<file path="src/rtl/ex_redirect_ctrl.sv">
// ex_redirect_ctrl
//
// Control block at the EX end of the ID/EX pipeline register. It looks at the
// decoded control flags that ID/EX presents to EX and produces three things:
//   * the PC redirect select for jumps, returns and taken branches,
//   * a multi-cycle flush that removes wrong-path instructions from IF/ID and
//     ID/EX after a redirect,
//   * a stall and req/ack handshake that sequences board-peripheral
//     operations (get row, send row, move/write shape), with a timeout.
//
// Optional feature: define EX_REDIRECT_PERF_EN to build the two 16-bit
// saturating performance counters (redirect cycles, stall cycles). When it is
// not defined, redirect_cnt and stall_cnt are tied to zero and no counter
// flops exist.
//
// Peripheral handshake (valid/ready style): periph_req is a level that stays
// high from the first REQ cycle until the cycle periph_ack is seen (or the
// timeout fires). periph_op is stable for the whole time periph_req is high.
// periph_ack is a single-cycle pulse; it is only honoured while periph_req is
// high and is ignored in every other state.

module ex_redirect_ctrl #(
  parameter int FLUSH_CYCLES = 2,   // cycles flush stays high, 1..3
  parameter int TIMEOUT      = 255, // REQ cycles before the op is abandoned
  parameter int TW           = 8    // timeout counter width, 2^TW > TIMEOUT
) (
  input  logic        clk,
  input  logic        rst,                   // asynchronous, active low
  input  logic        isJ_ex,
  input  logic        isJAL_ex,
  input  logic        isReturn_ex,
  input  logic        isBR_ex,
  input  logic        br_taken,
  input  logic        ifGetRow_ex,
  input  logic        ifSendRow_ex,
  input  logic        isMoveOrWriteShape_ex,
  input  logic        periph_ack,
  output logic        redirect,
  output logic        flush,
  output logic        stall,
  output logic        periph_req,
  output logic [1:0]  periph_op,
  output logic        periph_timeout,
  output logic [15:0] redirect_cnt,
  output logic [15:0] stall_cnt
);

  // FSM encoding
  localparam logic [1:0] S_IDLE    = 2'd0;
  localparam logic [1:0] S_REQ     = 2'd1;
  localparam logic [1:0] S_RELEASE = 2'd2;

  // Peripheral operation codes
  localparam logic [1:0] OP_NONE  = 2'b00;
  localparam logic [1:0] OP_GET   = 2'b01;
  localparam logic [1:0] OP_SEND  = 2'b10;
  localparam logic [1:0] OP_SHAPE = 2'b11;

  // Flush counter reload value and the last REQ count before giving up.
  // REQ lasts at most TIMEOUT cycles: the counter holds 0 in the first REQ
  // cycle and TIMEOUT-1 in the last one.
  localparam logic [1:0]    FLUSH_LOAD   = 2'(FLUSH_CYCLES);
  localparam logic [TW-1:0] TIMEOUT_LAST = TW'(TIMEOUT - 1);

  // State registers
  logic [1:0]    flush_cnt_q, flush_cnt_d;
  logic [1:0]    state_q,     state_d;
  logic [1:0]    op_q,        op_d;
  logic [TW-1:0] tcnt_q,      tcnt_d;
  logic          timeout_q,   timeout_d;

  // Decoded EX-stage intent
  logic          jump_taken;
  logic          op_flag;
  logic          pop;
  logic [1:0]    op_sel;

  // Decode control-flow and peripheral intent from the ID/EX flags. Both are
  // masked by flush, because the instruction in EX is wrong-path then, and by
  // reset so nothing leaks out while reset is held.
  always_comb begin
    jump_taken = isJ_ex | isJAL_ex | isReturn_ex | (isBR_ex & br_taken);
    op_flag    = ifGetRow_ex | ifSendRow_ex | isMoveOrWriteShape_ex;
    flush      = (flush_cnt_q != 2'd0);
    redirect   = rst & jump_taken & ~flush;
    pop        = rst & op_flag & ~flush;
  end

  // Fixed priority when several op flags are set: getRow > sendRow > shape.
  always_comb begin
    op_sel = OP_NONE;
    if (ifGetRow_ex) begin
      op_sel = OP_GET;
    end else if (ifSendRow_ex) begin
      op_sel = OP_SEND;
    end else if (isMoveOrWriteShape_ex) begin
      op_sel = OP_SHAPE;
    end
  end

  // Flush counter: a redirect loads it, otherwise it counts down to zero.
  always_comb begin
    flush_cnt_d = flush_cnt_q;
    if (redirect) begin
      flush_cnt_d = FLUSH_LOAD;
    end else if (flush_cnt_q != 2'd0) begin
      flush_cnt_d = flush_cnt_q - 2'd1;
    end
  end

  // Peripheral sequencer: next state, held op, timeout count and outputs.
  always_comb begin
    state_d    = state_q;
    op_d       = op_q;
    tcnt_d     = tcnt_q;
    timeout_d  = timeout_q;
    stall      = 1'b0;
    periph_req = 1'b0;
    periph_op  = OP_NONE;
    case (state_q)
      S_IDLE: begin
        // The op is stalled in EX from the very cycle it is seen.
        if (pop) begin
          stall   = 1'b1;
          op_d    = op_sel;
          tcnt_d  = '0;
          state_d = S_REQ;
        end
      end
      S_REQ: begin
        stall      = 1'b1;
        periph_req = 1'b1;
        periph_op  = op_q;
        tcnt_d     = tcnt_q + TW'(1);
        // An ack in the last allowed cycle still counts as success.
        if (periph_ack) begin
          state_d = S_RELEASE;
        end else if (tcnt_q == TIMEOUT_LAST) begin
          timeout_d = 1'b1;
          state_d   = S_RELEASE;
        end
      end
      S_RELEASE: begin
        // Stall drops so the held instruction leaves EX; its flags may still
        // be visible this cycle, so IDLE is entered without looking at pop.
        op_d    = OP_NONE;
        state_d = S_IDLE;
      end
      default: begin
        state_d = S_IDLE;
        op_d    = OP_NONE;
      end
    endcase
  end

  // Control state registers with asynchronous active-low reset.
  always_ff @(posedge clk or negedge rst) begin
    if (!rst) begin
      flush_cnt_q <= 2'd0;
      state_q     <= S_IDLE;
      op_q        <= OP_NONE;
      tcnt_q      <= '0;
      timeout_q   <= 1'b0;
    end else begin
      flush_cnt_q <= flush_cnt_d;
      state_q     <= state_d;
      op_q        <= op_d;
      tcnt_q      <= tcnt_d;
      timeout_q   <= timeout_d;
    end
  end

  assign periph_timeout = timeout_q;

`ifdef EX_REDIRECT_PERF_EN
  logic [15:0] redirect_cnt_q;
  logic [15:0] stall_cnt_q;

  // Saturating counts of redirect cycles and stall cycles.
  always_ff @(posedge clk or negedge rst) begin
    if (!rst) begin
      redirect_cnt_q <= 16'h0000;
      stall_cnt_q    <= 16'h0000;
    end else begin
      if (redirect && (redirect_cnt_q != 16'hFFFF)) begin
        redirect_cnt_q <= redirect_cnt_q + 16'h0001;
      end
      if (stall && (stall_cnt_q != 16'hFFFF)) begin
        stall_cnt_q <= stall_cnt_q + 16'h0001;
      end
    end
  end

  assign redirect_cnt = redirect_cnt_q;
  assign stall_cnt    = stall_cnt_q;
`else
  assign redirect_cnt = 16'h0000;
  assign stall_cnt    = 16'h0000;
`endif

endmodule
</file>
<file path="config.mk">
export PLATFORM = ihp-sg13g2
export DESIGN_NAME = ex_redirect_ctrl
export DESIGN_NICKNAME = d
export VERILOG_FILES = /design/src/rtl/ex_redirect_ctrl.sv
export SDC_FILE = /design/constraint.sdc
export NUM_CORES = 1
export LEC_CHECK = 0
export ABC_AREA = 1
export BUFFER_PORTS_ARGS = -buffer_cell sg13g2_buf_2
export CORE_AREA = 17 17 80 83
export DETAILED_ROUTE_END_ITERATION = 7
export DIE_AREA = 0 0 97 100
export PLACE_DENSITY = 0.76
export SYNTH_ARGS = -nofsm -noshare
export SYNTH_HDL_FRONTEND = slang
export SYNTH_SLANG_ARGS = --single-unit
</file>
<file path="constraint.sdc">
create_clock -name clk -period 1.97 [get_ports clk]
set_clock_uncertainty 0.1 [all_clocks]
set_input_delay 0.394 -clock clk [delete_from_list [all_inputs] [get_ports clk]]
set_output_delay 0.394 -clock clk [all_outputs]
set_load 0.005 [all_outputs]
</file>
Word-level counts from Yosys, hierarchy flattened
Index checks and enable logic that the tools add are counted.

storage, ports and cells
  register bits after elaboration = 15
  output and inout bits = 39

cells by class
  eq/ne operators = 4
  multiplexer cells = 17
  reduce and logical (&&, ||, !) cells = 8
  bitwise logic cells = 13
  add/sub/neg operators = 2

operator list
  cell                                                  number
  2-to-1 mux 2 bit                                      10
  one-hot mux 8 bit (2 select lines)                    1
  adder 8 x 1 -> 8 bit (second input constant)          1
  equality test 8 bit (second input constant)           1
  2-to-1 mux 8 bit                                      1
  one-hot mux 2 bit (2 select lines)                    2
  AND reduction 2 bit                                   3
  nonzero test 2 bit                                    3
  AND 1 bit                                             5
  bitwise OR 1 bit                                      5
  inequality test 3 bit (second input constant)         1
  inverter 1 bit                                        3
  AND reduction 3 bit                                   1
  equality test 2 x 1 -> 1 bit (second input constant)  1
  zero test 2 bit                                       1
  2-to-1 mux 1 bit                                      2
  inequality test 2 bit (second input constant)         1
  one-hot mux 1 bit (2 select lines)                    1
  subtractor 2 x 1 -> 2 bit (second input constant)     1

Depth between registers and ports, before layout
Gate-level depths: netlist of run 1.

  depth in word-level cells = 6
  gate-level depth with buffers = 7
  mapped depth without buffers = 6

Worst setup path after synthesis of run 1
OpenSTA, ideal clock, no wires.

  path type = input to output
  start = in isMoveOrWriteShape_ex
  end = out stall
  arrival = 0.742 ns
  path buffers = 1
  cell stages on the path = 5
  slack = 0.734 ns
  required time = 1.476 ns
  path through = nor2_1 -> nand2_1 -> nand3_1 -> buf_4 -> inv_1

between the ends
  word-level cells in the longest chain between the ends = 5

RTL lines
  what                                line  text
  start, declared                     36    input logic isMoveOrWriteShape_ex,
  bitwise OR 1 bit                    83    op_flag = ifGetRow_ex | ifSendRow_ex | isMoveOrWriteShape_ex;
  AND 1 bit (2 in series)             86    pop = rst & op_flag & ~flush;
  2-to-1 mux 1 bit                    123   if (pop) begin
  one-hot mux 1 bit (2 select lines)  120   case (state_q)
  end, declared                       40    output logic stall,

No other way between the ends.

Worst setup path in the final report of run 1
  start = in rst
  end = out stall

between the ends
  word-level cells in the longest chain between the ends = 4

RTL lines
  what                                line  text
  start, declared                     28    input logic rst,
  AND 1 bit (2 in series)             86
  2-to-1 mux 1 bit                    123
  one-hot mux 1 bit (2 select lines)  120

No other way between the ends.

==> impl_metrics.env, run 1 <==
export IMPL_critPathCaptureType="output port"
export IMPL_grt_use_total_pct=5.01
export IMPL_hold_end="flush_cnt_q[0]$_DFFE_PN0P_"
export IMPL_netlist_top_cells_area="dfrbpq_1 (42%), nand2_1 (14%), buf_1 (13%)"
export IMPL_holdCritPathClass="flop to flop"
export IMPL_grt_max_degree=9
export IMPL_fillers=241
export IMPL_synth_cell_types=19
export IMPL_multi_input_area_um2=655
export IMPL_tap_cells=0
export IMPL_p_leak_uw=0.116
export IMPL_yosysWarnings=1
export IMPL_drive_above_1_share_pct=18.9
export IMPL_critical_path_slowest_cell="buf_2"
export IMPL_cts_tree="built"
export IMPL_synthesis_area_um2=1760
export IMPL_drv_fanout=0
export IMPL_cts_setup_buffers=0
export IMPL_vias=767
export IMPL_numCtsBuffers=5
export IMPL_viasPerCell=4.54
export IMPL_max_slew_worst_pin_slew_ns=0.198
export IMPL_metal3_usage_pct=8.55
export IMPL_power_density_nw_per_um2=490
export IMPL_cap_viol_max_count=0
export IMPL_r2r_start="state_q[0]$_DFFE_PN0P_"
export IMPL_startpoint="rst"
export IMPL_cts_buffer_depth=2
export IMPL_yosys_area_share_simple_pct=33.6
export IMPL_use_metal4_pct=0
export IMPL_routed_wl_um=3190
export IMPL_synth_compound_area_share_pct=3.61
export IMPL_setup_viol=0
export IMPL_drtIter0Drc=24
export IMPL_firstDrtPassIters=4
export IMPL_cts_resized=0
export IMPL_hold_buffers=0
export IMPL_synth_xor_area_share_pct=0
export IMPL_path_class="primary input to output port"
export IMPL_h_tree_depth=2
export IMPL_synth_top_cell_by_area="dfrbpq_1"
export IMPL_diodes=0
export IMPL_timing_rr_end="tcnt_q[6]$_DFFE_PN0P_"
export IMPL_tns_ns=0
export IMPL_synth_top_cell_area_share_pct=41.8
export IMPL_critical_path_arrival_ns=0.86
export IMPL_netlist_instances=145
export IMPL_nets=181
export IMPL_core_region_area_um2=3770
export IMPL_synthToLayoutAreaGrowth_pct=11.7
export IMPL_ys_seq_area_share_pct=41.8
export IMPL_fin_crit_sh_pct=68.8
export IMPL_placed_cell_area_um2=1910
export IMPL_cts_root_buffer="buf_2"
export IMPL_synth_common_cells="nand2_1 (35), buf_1 (32), inv_1 (17)"
export IMPL_hold_viol=0
export IMPL_fmax_mhz=738
export IMPL_grt_setup_unrepaired="no"
export IMPL_grt_busiest_layer="Metal2"
export IMPL_grt_pass1_vias=844
export IMPL_cp_required_ns=1.48
export IMPL_die_x_um=97
export IMPL_synth_most_common_cell="nand2_1"
export IMPL_vdd_ir_drop_max_uv=4200
export IMPL_dieArea_um2=9700
export IMPL_initial_core_util_pct=46.6
export IMPL_wl_per_cell_um=18.9
export IMPL_gr_usage_metal2_pct=12.0
export IMPL_grt_pass1_wl_um=5100
export IMPL_io_pins=50
export IMPL_slowest_delay_ns=0.11
export IMPL_synth_comb_area_leader="simple AND/OR/NAND/NOR gates"
export IMPL_ys_seq_elements=15
export IMPL_seq_area_um2=735
export IMPL_cp_num_buf_inv=3
export IMPL_syn_avg_cell_area_um2=12.1
export IMPL_reg2regPathDepth=6
export IMPL_status="completed"
export IMPL_hp_start="flush_cnt_q[0]$_DFFE_PN0P_"
export IMPL_drc=0
export IMPL_final_area_um2=1960
export IMPL_hpwl_um=2690
export IMPL_cts_sinks=15
export IMPL_place_congestion=0.549
export IMPL_grt_antenna_before_repair=0
export IMPL_relSlewSlack_pct=92.1
export IMPL_overflow=0
export IMPL_io_buffers=17
export IMPL_path_cells="buf_2 > nand2_2 > nand2_2 > nand3_1 > inv_1 > buf_2"
export IMPL_postSynth_topFlopCell="dfrbpq_1"
export IMPL_critPathLaunchType="primary input"
export IMPL_cp_max_fo=7
export IMPL_fp_dieH_um=100
export IMPL_antenna_left=0
export IMPL_clkTransAtPathRegs_ns=0.05
export IMPL_clock_latency_ns=0.19
export IMPL_min_path_cells=1
export IMPL_period_minus_slack_ns=1.36
export IMPL_rrSetupSlack_ns=0.92
export IMPL_slew_violations=0
export IMPL_num_rows=16
export IMPL_critical_path_top_delay_family="simple AND/OR/NAND/NOR gates"
export IMPL_synthMuxAreaShare_pct=0
## how the worst max path moves through the flow
stage,slack [ns],endpoint,cells after the start
6_report,0.61,stall,6
2_1_floorplan,0.73,stall,5
3_5_place_dp,0.60,stall,6
3_3_place_gp,0.62,stall,6
4_1_cts,0.60,stall,6
5_1_grt,0.52,stall,6
## power breakdown
part / switching (uW) / internal (uW)
Combinational: 169 / 109
Sequential: 43.8 / 520
Clock: 67.7 / 51.6
Total: 280 / 681
## stage by stage
stage / worst slack (ns) / hold slack, ns / power [uW] / cells / utilization, %
floorplan: 0.734 / 0.155 / 771 / 176 / -
global placement: 0.623 / 0.166 / 841 / 163 / 50.7
detailed placement: 0.597 / 0.178 / 849 / 163 / 50.7
CTS: 0.595 / 0.193 / 968 / 169 / 52.0
global route: 0.519 / 0.199 / 1030 / 169 / 52.0
finish: 0.614 / 0.187 / 962 / 169 / 52.0
## routing by layer
metal / wire length, um / vias to the layer above
Metal4: 15 / 0
Metal3: 1480 / 6
Metal1: - / 440
Metal5: 0 / -
Metal2: 1690 / 321
## registers in the layout, summed over array words and instances, names as in the netlist
signal,count
tcnt_q,8
state_q,2
op_q,2
periph_timeout,1
flush_cnt_q,2
## cells by family (layout without fill, tap and decap cells)
| kind of cell | Yosys count | count (layout) |
|---|---|---|
| AO/OA/AOI/OAI | 7 | 7 |
| buffers and inverters | 52 | 45 |
| AND/OR/NAND/NOR | 70 | 70 |
| flip-flops | 15 | 15 |
| other | 1 | 32 |
## placed cells by master, fill, tap and decap left out, drive strengths merged
master | Yosys | final
a21oi | 4 | 4
buf | 33 | 25
dfrbpq | 15 | 15
inv | 19 | 20
nand2 | 38 | 38
nand2b | 5 | 5
nand3 | 12 | 12
nand4 | 1 | 1
nor2 | 7 | 7
nor2b | 2 | 2
nor3 | 4 | 4
o21ai | 3 | 3
or3 | 1 | 1
tielo | 1 | 32
## layout make-up
type | count | share of cell area [%]
Timing Repair Buffer | 20 | 8.96
Tie cell | 32 | 11.8
Sequential cell | 15 | 37.4
Multi-Input combinational cell | 77 | 33.4
Clock inverter | 1 | 0.277
Clock buffer | 5 | 2.31
Inverter | 19 | 5.82
## worst register-to-register path: stages (launching register included)
cell      delay (ns)
dfrbpq_1        0.22
nor2_1          0.16
nand2_2         0.10
nand3_1         0.07
buf_1           0.17
nand2_1         0.08
nand2_1         0.05
Note: power is estimated with default switching activity, not from simulation.
==> run 2, diff against run 1 <==
--- a/config.mk
+++ b/config.mk
@@ -5,12 +5,12 @@
 export SDC_FILE = /design/constraint.sdc
 export NUM_CORES = 1
 export LEC_CHECK = 0
-export ABC_AREA = 1
+export ABC_AREA = 0
 export BUFFER_PORTS_ARGS = -buffer_cell sg13g2_buf_2
 export CORE_AREA = 17 17 80 83
 export DETAILED_ROUTE_END_ITERATION = 7
 export DIE_AREA = 0 0 97 100
-export PLACE_DENSITY = 0.76
+export PLACE_DENSITY = 0.74
 export SYNTH_ARGS = -nofsm -noshare
 export SYNTH_HDL_FRONTEND = slang
 export SYNTH_SLANG_ARGS = --single-unit
==> constraint.sdc (replaced) <==
create_clock -name clk -period 1.4 [get_ports clk]
set_clock_uncertainty 0.1 [all_clocks]
set_input_delay 0.28 -clock clk [delete_from_list [all_inputs] [get_ports clk]]
set_output_delay 0.28 -clock clk [all_outputs]
set_load 0.005 [all_outputs]
==> impl_metrics.env, run 2 <==
export IMPL_numCtsBuffers=5
export IMPL_period_minus_slack_ns=1.29
export IMPL_fp_dieH_um=100
export IMPL_final_cell_mix="tielo (32), buf_2 (22), dfrbpq_1 (15)"
export IMPL_critPathLaunchType="flop"
export IMPL_status="completed"
export IMPL_top_register="tcnt_q"
export IMPL_die_x_um=97
export IMPL_grt_use_total_pct=5.13
export IMPL_hold_buffers=0
export IMPL_cts_root_buffer="buf_2"
export IMPL_relSlewSlack_pct=86.7
export IMPL_path_class="flop to output port"
export IMPL_rrSetupSlack_ns=0.14
export IMPL_setup_viol=0
export IMPL_postSynth_topFlopCell="dfrbpq_1"
export IMPL_core_region_area_um2=3770
export IMPL_reg2regPathDepth=6
export IMPL_syn_avg_cell_area_um2=13.6
export IMPL_r2r_start="flush_cnt_q[1]$_DFFE_PN0P_"
export IMPL_cts_buffer_depth=2
export IMPL_ys_seq_elements=15
export IMPL_cts_tree="built"
export IMPL_setup_ws_ns=0.107
export IMPL_drtIter0Drc=73
export IMPL_startpoint="flush_cnt_q[1]$_DFFE_PN0P_"
export IMPL_fillers=231
export IMPL_layout_commonest_cell="tielo"
export IMPL_num_rows=16
export IMPL_holdCritPathClass="flop to flop"
export IMPL_netlist_instances=123
export IMPL_hpwl_um=2660
export IMPL_synthesis_area_um2=1670
export IMPL_tns_ns=0
export IMPL_netlist_top_cells_area="dfrbpq_1 (44%), buf_1 (14%), nor2_1 (5.2%)"
export IMPL_antenna_left=0
export IMPL_grt_pass1_wl_um=5140
export IMPL_largest_reg_flops=8
export IMPL_cp_max_fo=5
export IMPL_critPathCaptureType="output port"
export IMPL_timing_rr_end="tcnt_q[6]$_DFFE_PN0P_"
export IMPL_drive_above_1_share_pct=17.1
export IMPL_io_pins=50
export IMPL_synth_top_cell_by_area="dfrbpq_1"
export IMPL_wl_per_cell_um=21.9
export IMPL_fin_crit_sh_pct=92.3
export IMPL_tap_cells=0
export IMPL_synth_most_common_cell="buf_1"
export IMPL_power_density_nw_per_um2=715
export IMPL_h_tree_depth=2
export IMPL_p_leak_uw=0.125
export IMPL_cts_sinks=15
export IMPL_synth_cell_types=25
export IMPL_dieArea_um2=9700
export IMPL_min_path_cells=1
export IMPL_place_inst=139
export IMPL_post_place_ws_ns=0.143
export IMPL_fmax_mhz=774
export IMPL_cap_viol_max_count=0
export IMPL_vias=718
export IMPL_routed_wl_um=3190
export IMPL_grt_antenna_before_repair=0
export IMPL_viasPerCell=4.92
export IMPL_slew_violations=0
export IMPL_clock_latency_ns=0.18
export IMPL_diodes=0
export IMPL_endpoint="stall"
export IMPL_fin_cells=146
export IMPL_nets=158
export IMPL_synth_common_cells="buf_1 (32), dfrbpq_1 (15), nor2_1 (12)"
export IMPL_drc=0
export IMPL_vdd_ir_drop_max_uv=4260
export IMPL_hold_viol=0
export IMPL_yosysWarnings=1
export IMPL_synth_top_cell_area_share_pct=43.9
export IMPL_grt_max_degree=9
export IMPL_place_congestion=0.519
export IMPL_critical_path_arrival_ns=0.91
export IMPL_clkTransAtPathRegs_ns=0.05
export IMPL_grt_pass1_vias=797
export IMPL_ys_seq_area_share_pct=43.9
export IMPL_max_slew_worst_pin_slew_ns=0.332
export IMPL_initial_core_util_pct=44.3
export IMPL_power_total_uw=1330
export IMPL_io_buffers=17
export IMPL_synthToLayoutAreaGrowth_pct=11.1
export IMPL_final_core_util_pct=49.2
export IMPL_drv_fanout=0
export IMPL_firstDrtPassIters=5
export IMPL_cp_required_ns=1.02
export IMPL_overflow=0
## run 2: cell types whose count changed after synthesis, moves of 3 or more
cell      delta
nor2_2       -4
xnor2_1      +3
nand2b_1     -3
nand2_2      -3
and2_1       +6
nor3_1       +4
nand3_1     -11
nor4_1       +4
nand2_1     -31
inv_1        -7
o21ai_1      +6
nor2_1       +9
## run 2: layout make-up
cell class | count | area [um^2] | area share, %
sequential | 15 | 735 | 39.6
multi-input combinational | 62 | 602 | 32.4
tie | 32 | 232 | 12.5
timing repair buffer | 21 | 183 | 9.86
inverter | 10 | 54.4 | 2.93
clock buffer | 5 | 45.4 | 2.44
clock inverter | 1 | 5.44 | 0.293
## run 2: what timing repair did
| action | 4_1_cts | 5_1_grt |
|---|---|---|
| endpoints found under the setup margin | 1 | 3 |
| setup buffers | 1 | 0 |
| pin swaps | 1 | 0 |
| resized for setup | 0 | 2 |
| hold endpoints to repair | 0 | 0 |
## run 2: metal layers
| layer | up-vias | wire (um) | GRT usage (%) |
|---|---|---|---|
| Metal1 | 387 | - | - |
| Metal2 | 307 | 1790 | 13.9 |
| Metal3 | 24 | 1320 | 7.60 |
| Metal4 | 0 | 86 | 0 |
| Metal5 | - | 0 | 0 |
## run 2: logic make-up (layout without fill, tap and decap cells)
logic type | Yosys count | count (layout) | synth area share, %
buffers and inverters | 45 | 37 | 20.0
XOR/XNOR | 5 | 5 | 4.34
other | 1 | 32 | 0.434
flip-flops | 15 | 15 | 43.9
multiplexers | 1 | 1 | 1.08
AO/OA/AOI/OAI | 14 | 14 | 8.03
AND/OR/NAND/NOR | 42 | 42 | 22.2
## run 2: stage by stage
| step | hold WS, ns | instance area (um^2) |
|---|---|---|
| after floorplan | 0.136 | 1900 |
| after global placement | 0.150 | 1790 |
| after detailed placement | 0.156 | 1790 |
| after CTS | 0.169 | 1850 |
| after global routing | 0.189 | 1860 |
| final | 0.164 | 1860 |
## run 2: critical path, cell delays in order (launching register included)
cell and delay, ns:
dfrbpq_1 0.19, or2_2 0.17, nor3_2 0.13, nor2_1 0.06
nor2_1 0.09, buf_2 0.10
## run 2: where the power goes
part	internal, uW	switching [uW]
sequential	753	66.1
combinational	160	186
clock	72.5	90.7
## run 2: worst min-delay path by stage
stage / startpoint / end / slack (ns)
floorplan: flush_cnt_q[0]$_DFFE_PN0P_ / flush_cnt_q[0]$_DFFE_PN0P_ / 0.14
global placement: flush_cnt_q[0]$_DFFE_PN0P_ / flush_cnt_q[0]$_DFFE_PN0P_ / 0.15
detailed placement: flush_cnt_q[0]$_DFFE_PN0P_ / flush_cnt_q[0]$_DFFE_PN0P_ / 0.16
CTS: flush_cnt_q[0]$_DFFE_PN0P_ / flush_cnt_q[0]$_DFFE_PN0P_ / 0.17
global route: flush_cnt_q[0]$_DFFE_PN0P_ / flush_cnt_q[0]$_DFFE_PN0P_ / 0.19
finish: flush_cnt_q[0]$_DFFE_PN0P_ / flush_cnt_q[0]$_DFFE_PN0P_ / 0.16
==> run 3, diff against run 2 <==
--- a/config.mk
+++ b/config.mk
@@ -7,9 +7,10 @@
 export LEC_CHECK = 0
 export ABC_AREA = 0
 export BUFFER_PORTS_ARGS = -buffer_cell sg13g2_buf_2
-export CORE_AREA = 17 17 80 83
+export CORE_AREA = 18 18 81 84
 export DETAILED_ROUTE_END_ITERATION = 7
-export DIE_AREA = 0 0 97 100
+export DIE_AREA = 0 0 99 102
+export MAX_ROUTING_LAYER = Metal4
 export PLACE_DENSITY = 0.74
 export SYNTH_ARGS = -nofsm -noshare
 export SYNTH_HDL_FRONTEND = slang
==> impl_metrics.env, run 3 (same netlist as run 2, synthesis figures left out) <==
export IMPL_period_minus_slack_ns=1.31
export IMPL_p_int_uw=983
export IMPL_max_slew_worst_pin_slew_ns=0.352
export IMPL_fillers=256
export IMPL_cts_sinks=15
export IMPL_timing_rr_end="state_q[0]$_DFFE_PN0P_"
export IMPL_combPwrFrac_pct=25.7
export IMPL_grt_use_total_pct=6.41
export IMPL_critical_path_arrival_ns=0.93
export IMPL_final_cell_mix="tielo (32), buf_2 (22), dfrbpq_1 (15)"
export IMPL_wl_per_cell_um=21.6
export IMPL_reg2regPathDepth=5
export IMPL_hold_viol=0
export IMPL_diodes=0
export IMPL_synthToLayoutAreaGrowth_pct=11.2
export IMPL_critPathCaptureType="output port"
export IMPL_relSlewSlack_pct=85.9
export IMPL_layout_commonest_cell="tielo"
export IMPL_hpwl_um=2710
export IMPL_cts_tree="built"
export IMPL_grt_antenna_before_repair=0
export IMPL_setup_ws_ns=0.0864
export IMPL_p_switching_uw=340
export IMPL_whs_ns=0.164
export IMPL_drc=0
export IMPL_cts_buffer_depth=2
export IMPL_fp_dieH_um=102
export IMPL_grt_pass1_wl_um=4780
export IMPL_power_frac_seq_pct=61.9
export IMPL_rrSetupSlack_ns=0.21
export IMPL_cp_required_ns=1.02
export IMPL_antenna_left=0
export IMPL_power_density_nw_per_um2=712
export IMPL_drive_above_1_share_pct=15.6
export IMPL_p_sw_share_pct=25.7
export IMPL_die_x_um=99
export IMPL_cap_viol_max_count=0
export IMPL_firstDrtPassIters=4
export IMPL_routed_wl_um=3170
export IMPL_h_tree_depth=2
export IMPL_tap_cells=0
export IMPL_place_congestion=0.657
export IMPL_nets=159
export IMPL_io_buffers=17
export IMPL_vias=725
export IMPL_clock_latency_ns=0.18
export IMPL_top_register="tcnt_q"
export IMPL_cts_root_buffer="buf_2"
export IMPL_viasPerCell=4.93
export IMPL_clkTransAtPathRegs_ns=0.05
export IMPL_fmax_mhz=761
export IMPL_status="completed"
export IMPL_grt_pass1_vias=705
export IMPL_clockPowerShare_pct=12.4
export IMPL_critPathLaunchType="flop"
export IMPL_setup_viol=0
export IMPL_grt_max_degree=9
export IMPL_endpoint="stall"
export IMPL_startpoint="flush_cnt_q[1]$_DFFE_PN0P_"
export IMPL_vdd_ir_drop_max_uv=3740
export IMPL_slew_violations=0
export IMPL_drtIter0Drc=77
export IMPL_r2r_start="state_q[0]$_DFFE_PN0P_"
export IMPL_holdCritPathClass="flop to flop"
export IMPL_num_rows=17
export IMPL_dieArea_um2=10100
export IMPL_overflow=0
export IMPL_initial_core_util_pct=41.7
export IMPL_post_place_ws_ns=0.168
export IMPL_largest_reg_flops=8
export IMPL_cp_max_fo=5
export IMPL_core_region_area_um2=4010
export IMPL_drv_fanout=0
export IMPL_io_pins=50
export IMPL_p_leak_uw=0.139
export IMPL_final_core_util_pct=46.4
export IMPL_fin_crit_sh_pct=93.8
export IMPL_path_class="flop to output port"
export IMPL_numCtsBuffers=5
## run 3: changes by cell type in the layout (fill, tap and decap cells not counted), sizes merged
cell and delta:
buf +1
## run 3: per-layer routing
| metal | vias up | track usage, % | wire [um] |
|---|---|---|---|
| Metal1 | 392 | - | - |
| Metal4 | 0 | 0 | 143 |
| Metal3 | 29 | 6.24 | 1160 |
| Metal5 | - | - | 0 |
| Metal2 | 304 | 13.0 | 1860 |
## run 3: power groups by stage
stage | clock network (uW) | registers, uW | logic [uW]
finish | 164 | 820 | 340
global route | 191 | 830 | 390
CTS | 169 | 821 | 335
detailed placement | 0 | 829 | 333
global placement | 0 | 825 | 322
floorplan | 0 | 805 | 279
## run 3: how the worst min path moves through the flow
stage                                     startpoint                    endpoint  cells past startpoint
after floorplan           flush_cnt_q[0]$_DFFE_PN0P_  flush_cnt_q[0]$_DFFE_PN0P_                      1
after global placement    flush_cnt_q[0]$_DFFE_PN0P_  flush_cnt_q[0]$_DFFE_PN0P_                      1
after detailed placement  flush_cnt_q[0]$_DFFE_PN0P_  flush_cnt_q[0]$_DFFE_PN0P_                      1
after CTS                 flush_cnt_q[0]$_DFFE_PN0P_  flush_cnt_q[0]$_DFFE_PN0P_                      1
after global routing                             rst  flush_cnt_q[0]$_DFFE_PN0P_                      1
final                     flush_cnt_q[0]$_DFFE_PN0P_  flush_cnt_q[0]$_DFFE_PN0P_                      1
## run 3: worst max-delay path: stages (launching register included)
cell and delay [ns]:
dfrbpq_1 0.19, or2_1 0.17, nor3_2 0.12, nor2_1 0.05, nor2_1 0.10, buf_2 0.11
## run 3: layout make-up
cell class	count	area (um^2)	area share (%)
clock buffers	5	45.4	2.44
clock inverters	1	5.44	0.293
inverters	10	54.4	2.93
multi-input cells	62	597	32.1
flip-flops and latches	15	735	39.5
tie cells	32	232	12.5
repair buffers	22	191	10.2
## run 3: what timing repair did
item                                    CTS  global route
endpoints found under the setup margin    0             1
hold buffers                              0             0
setup buffers                             0             1
resized for setup                         0             0
## run 3: through the flow
| stage | setup TNS (ns) | power (uW) | area (um^2) | cells |
|---|---|---|---|---|
| floorplan | 0 | 1080 | 1900 | 154 |
| finish | 0 | 1320 | 1860 | 147 |
| global placement | 0 | 1150 | 1800 | 140 |
| detailed placement | 0 | 1160 | 1800 | 140 |
| CTS | 0 | 1320 | 1850 | 146 |
| global route | -0.00693 | 1410 | 1860 | 147 |
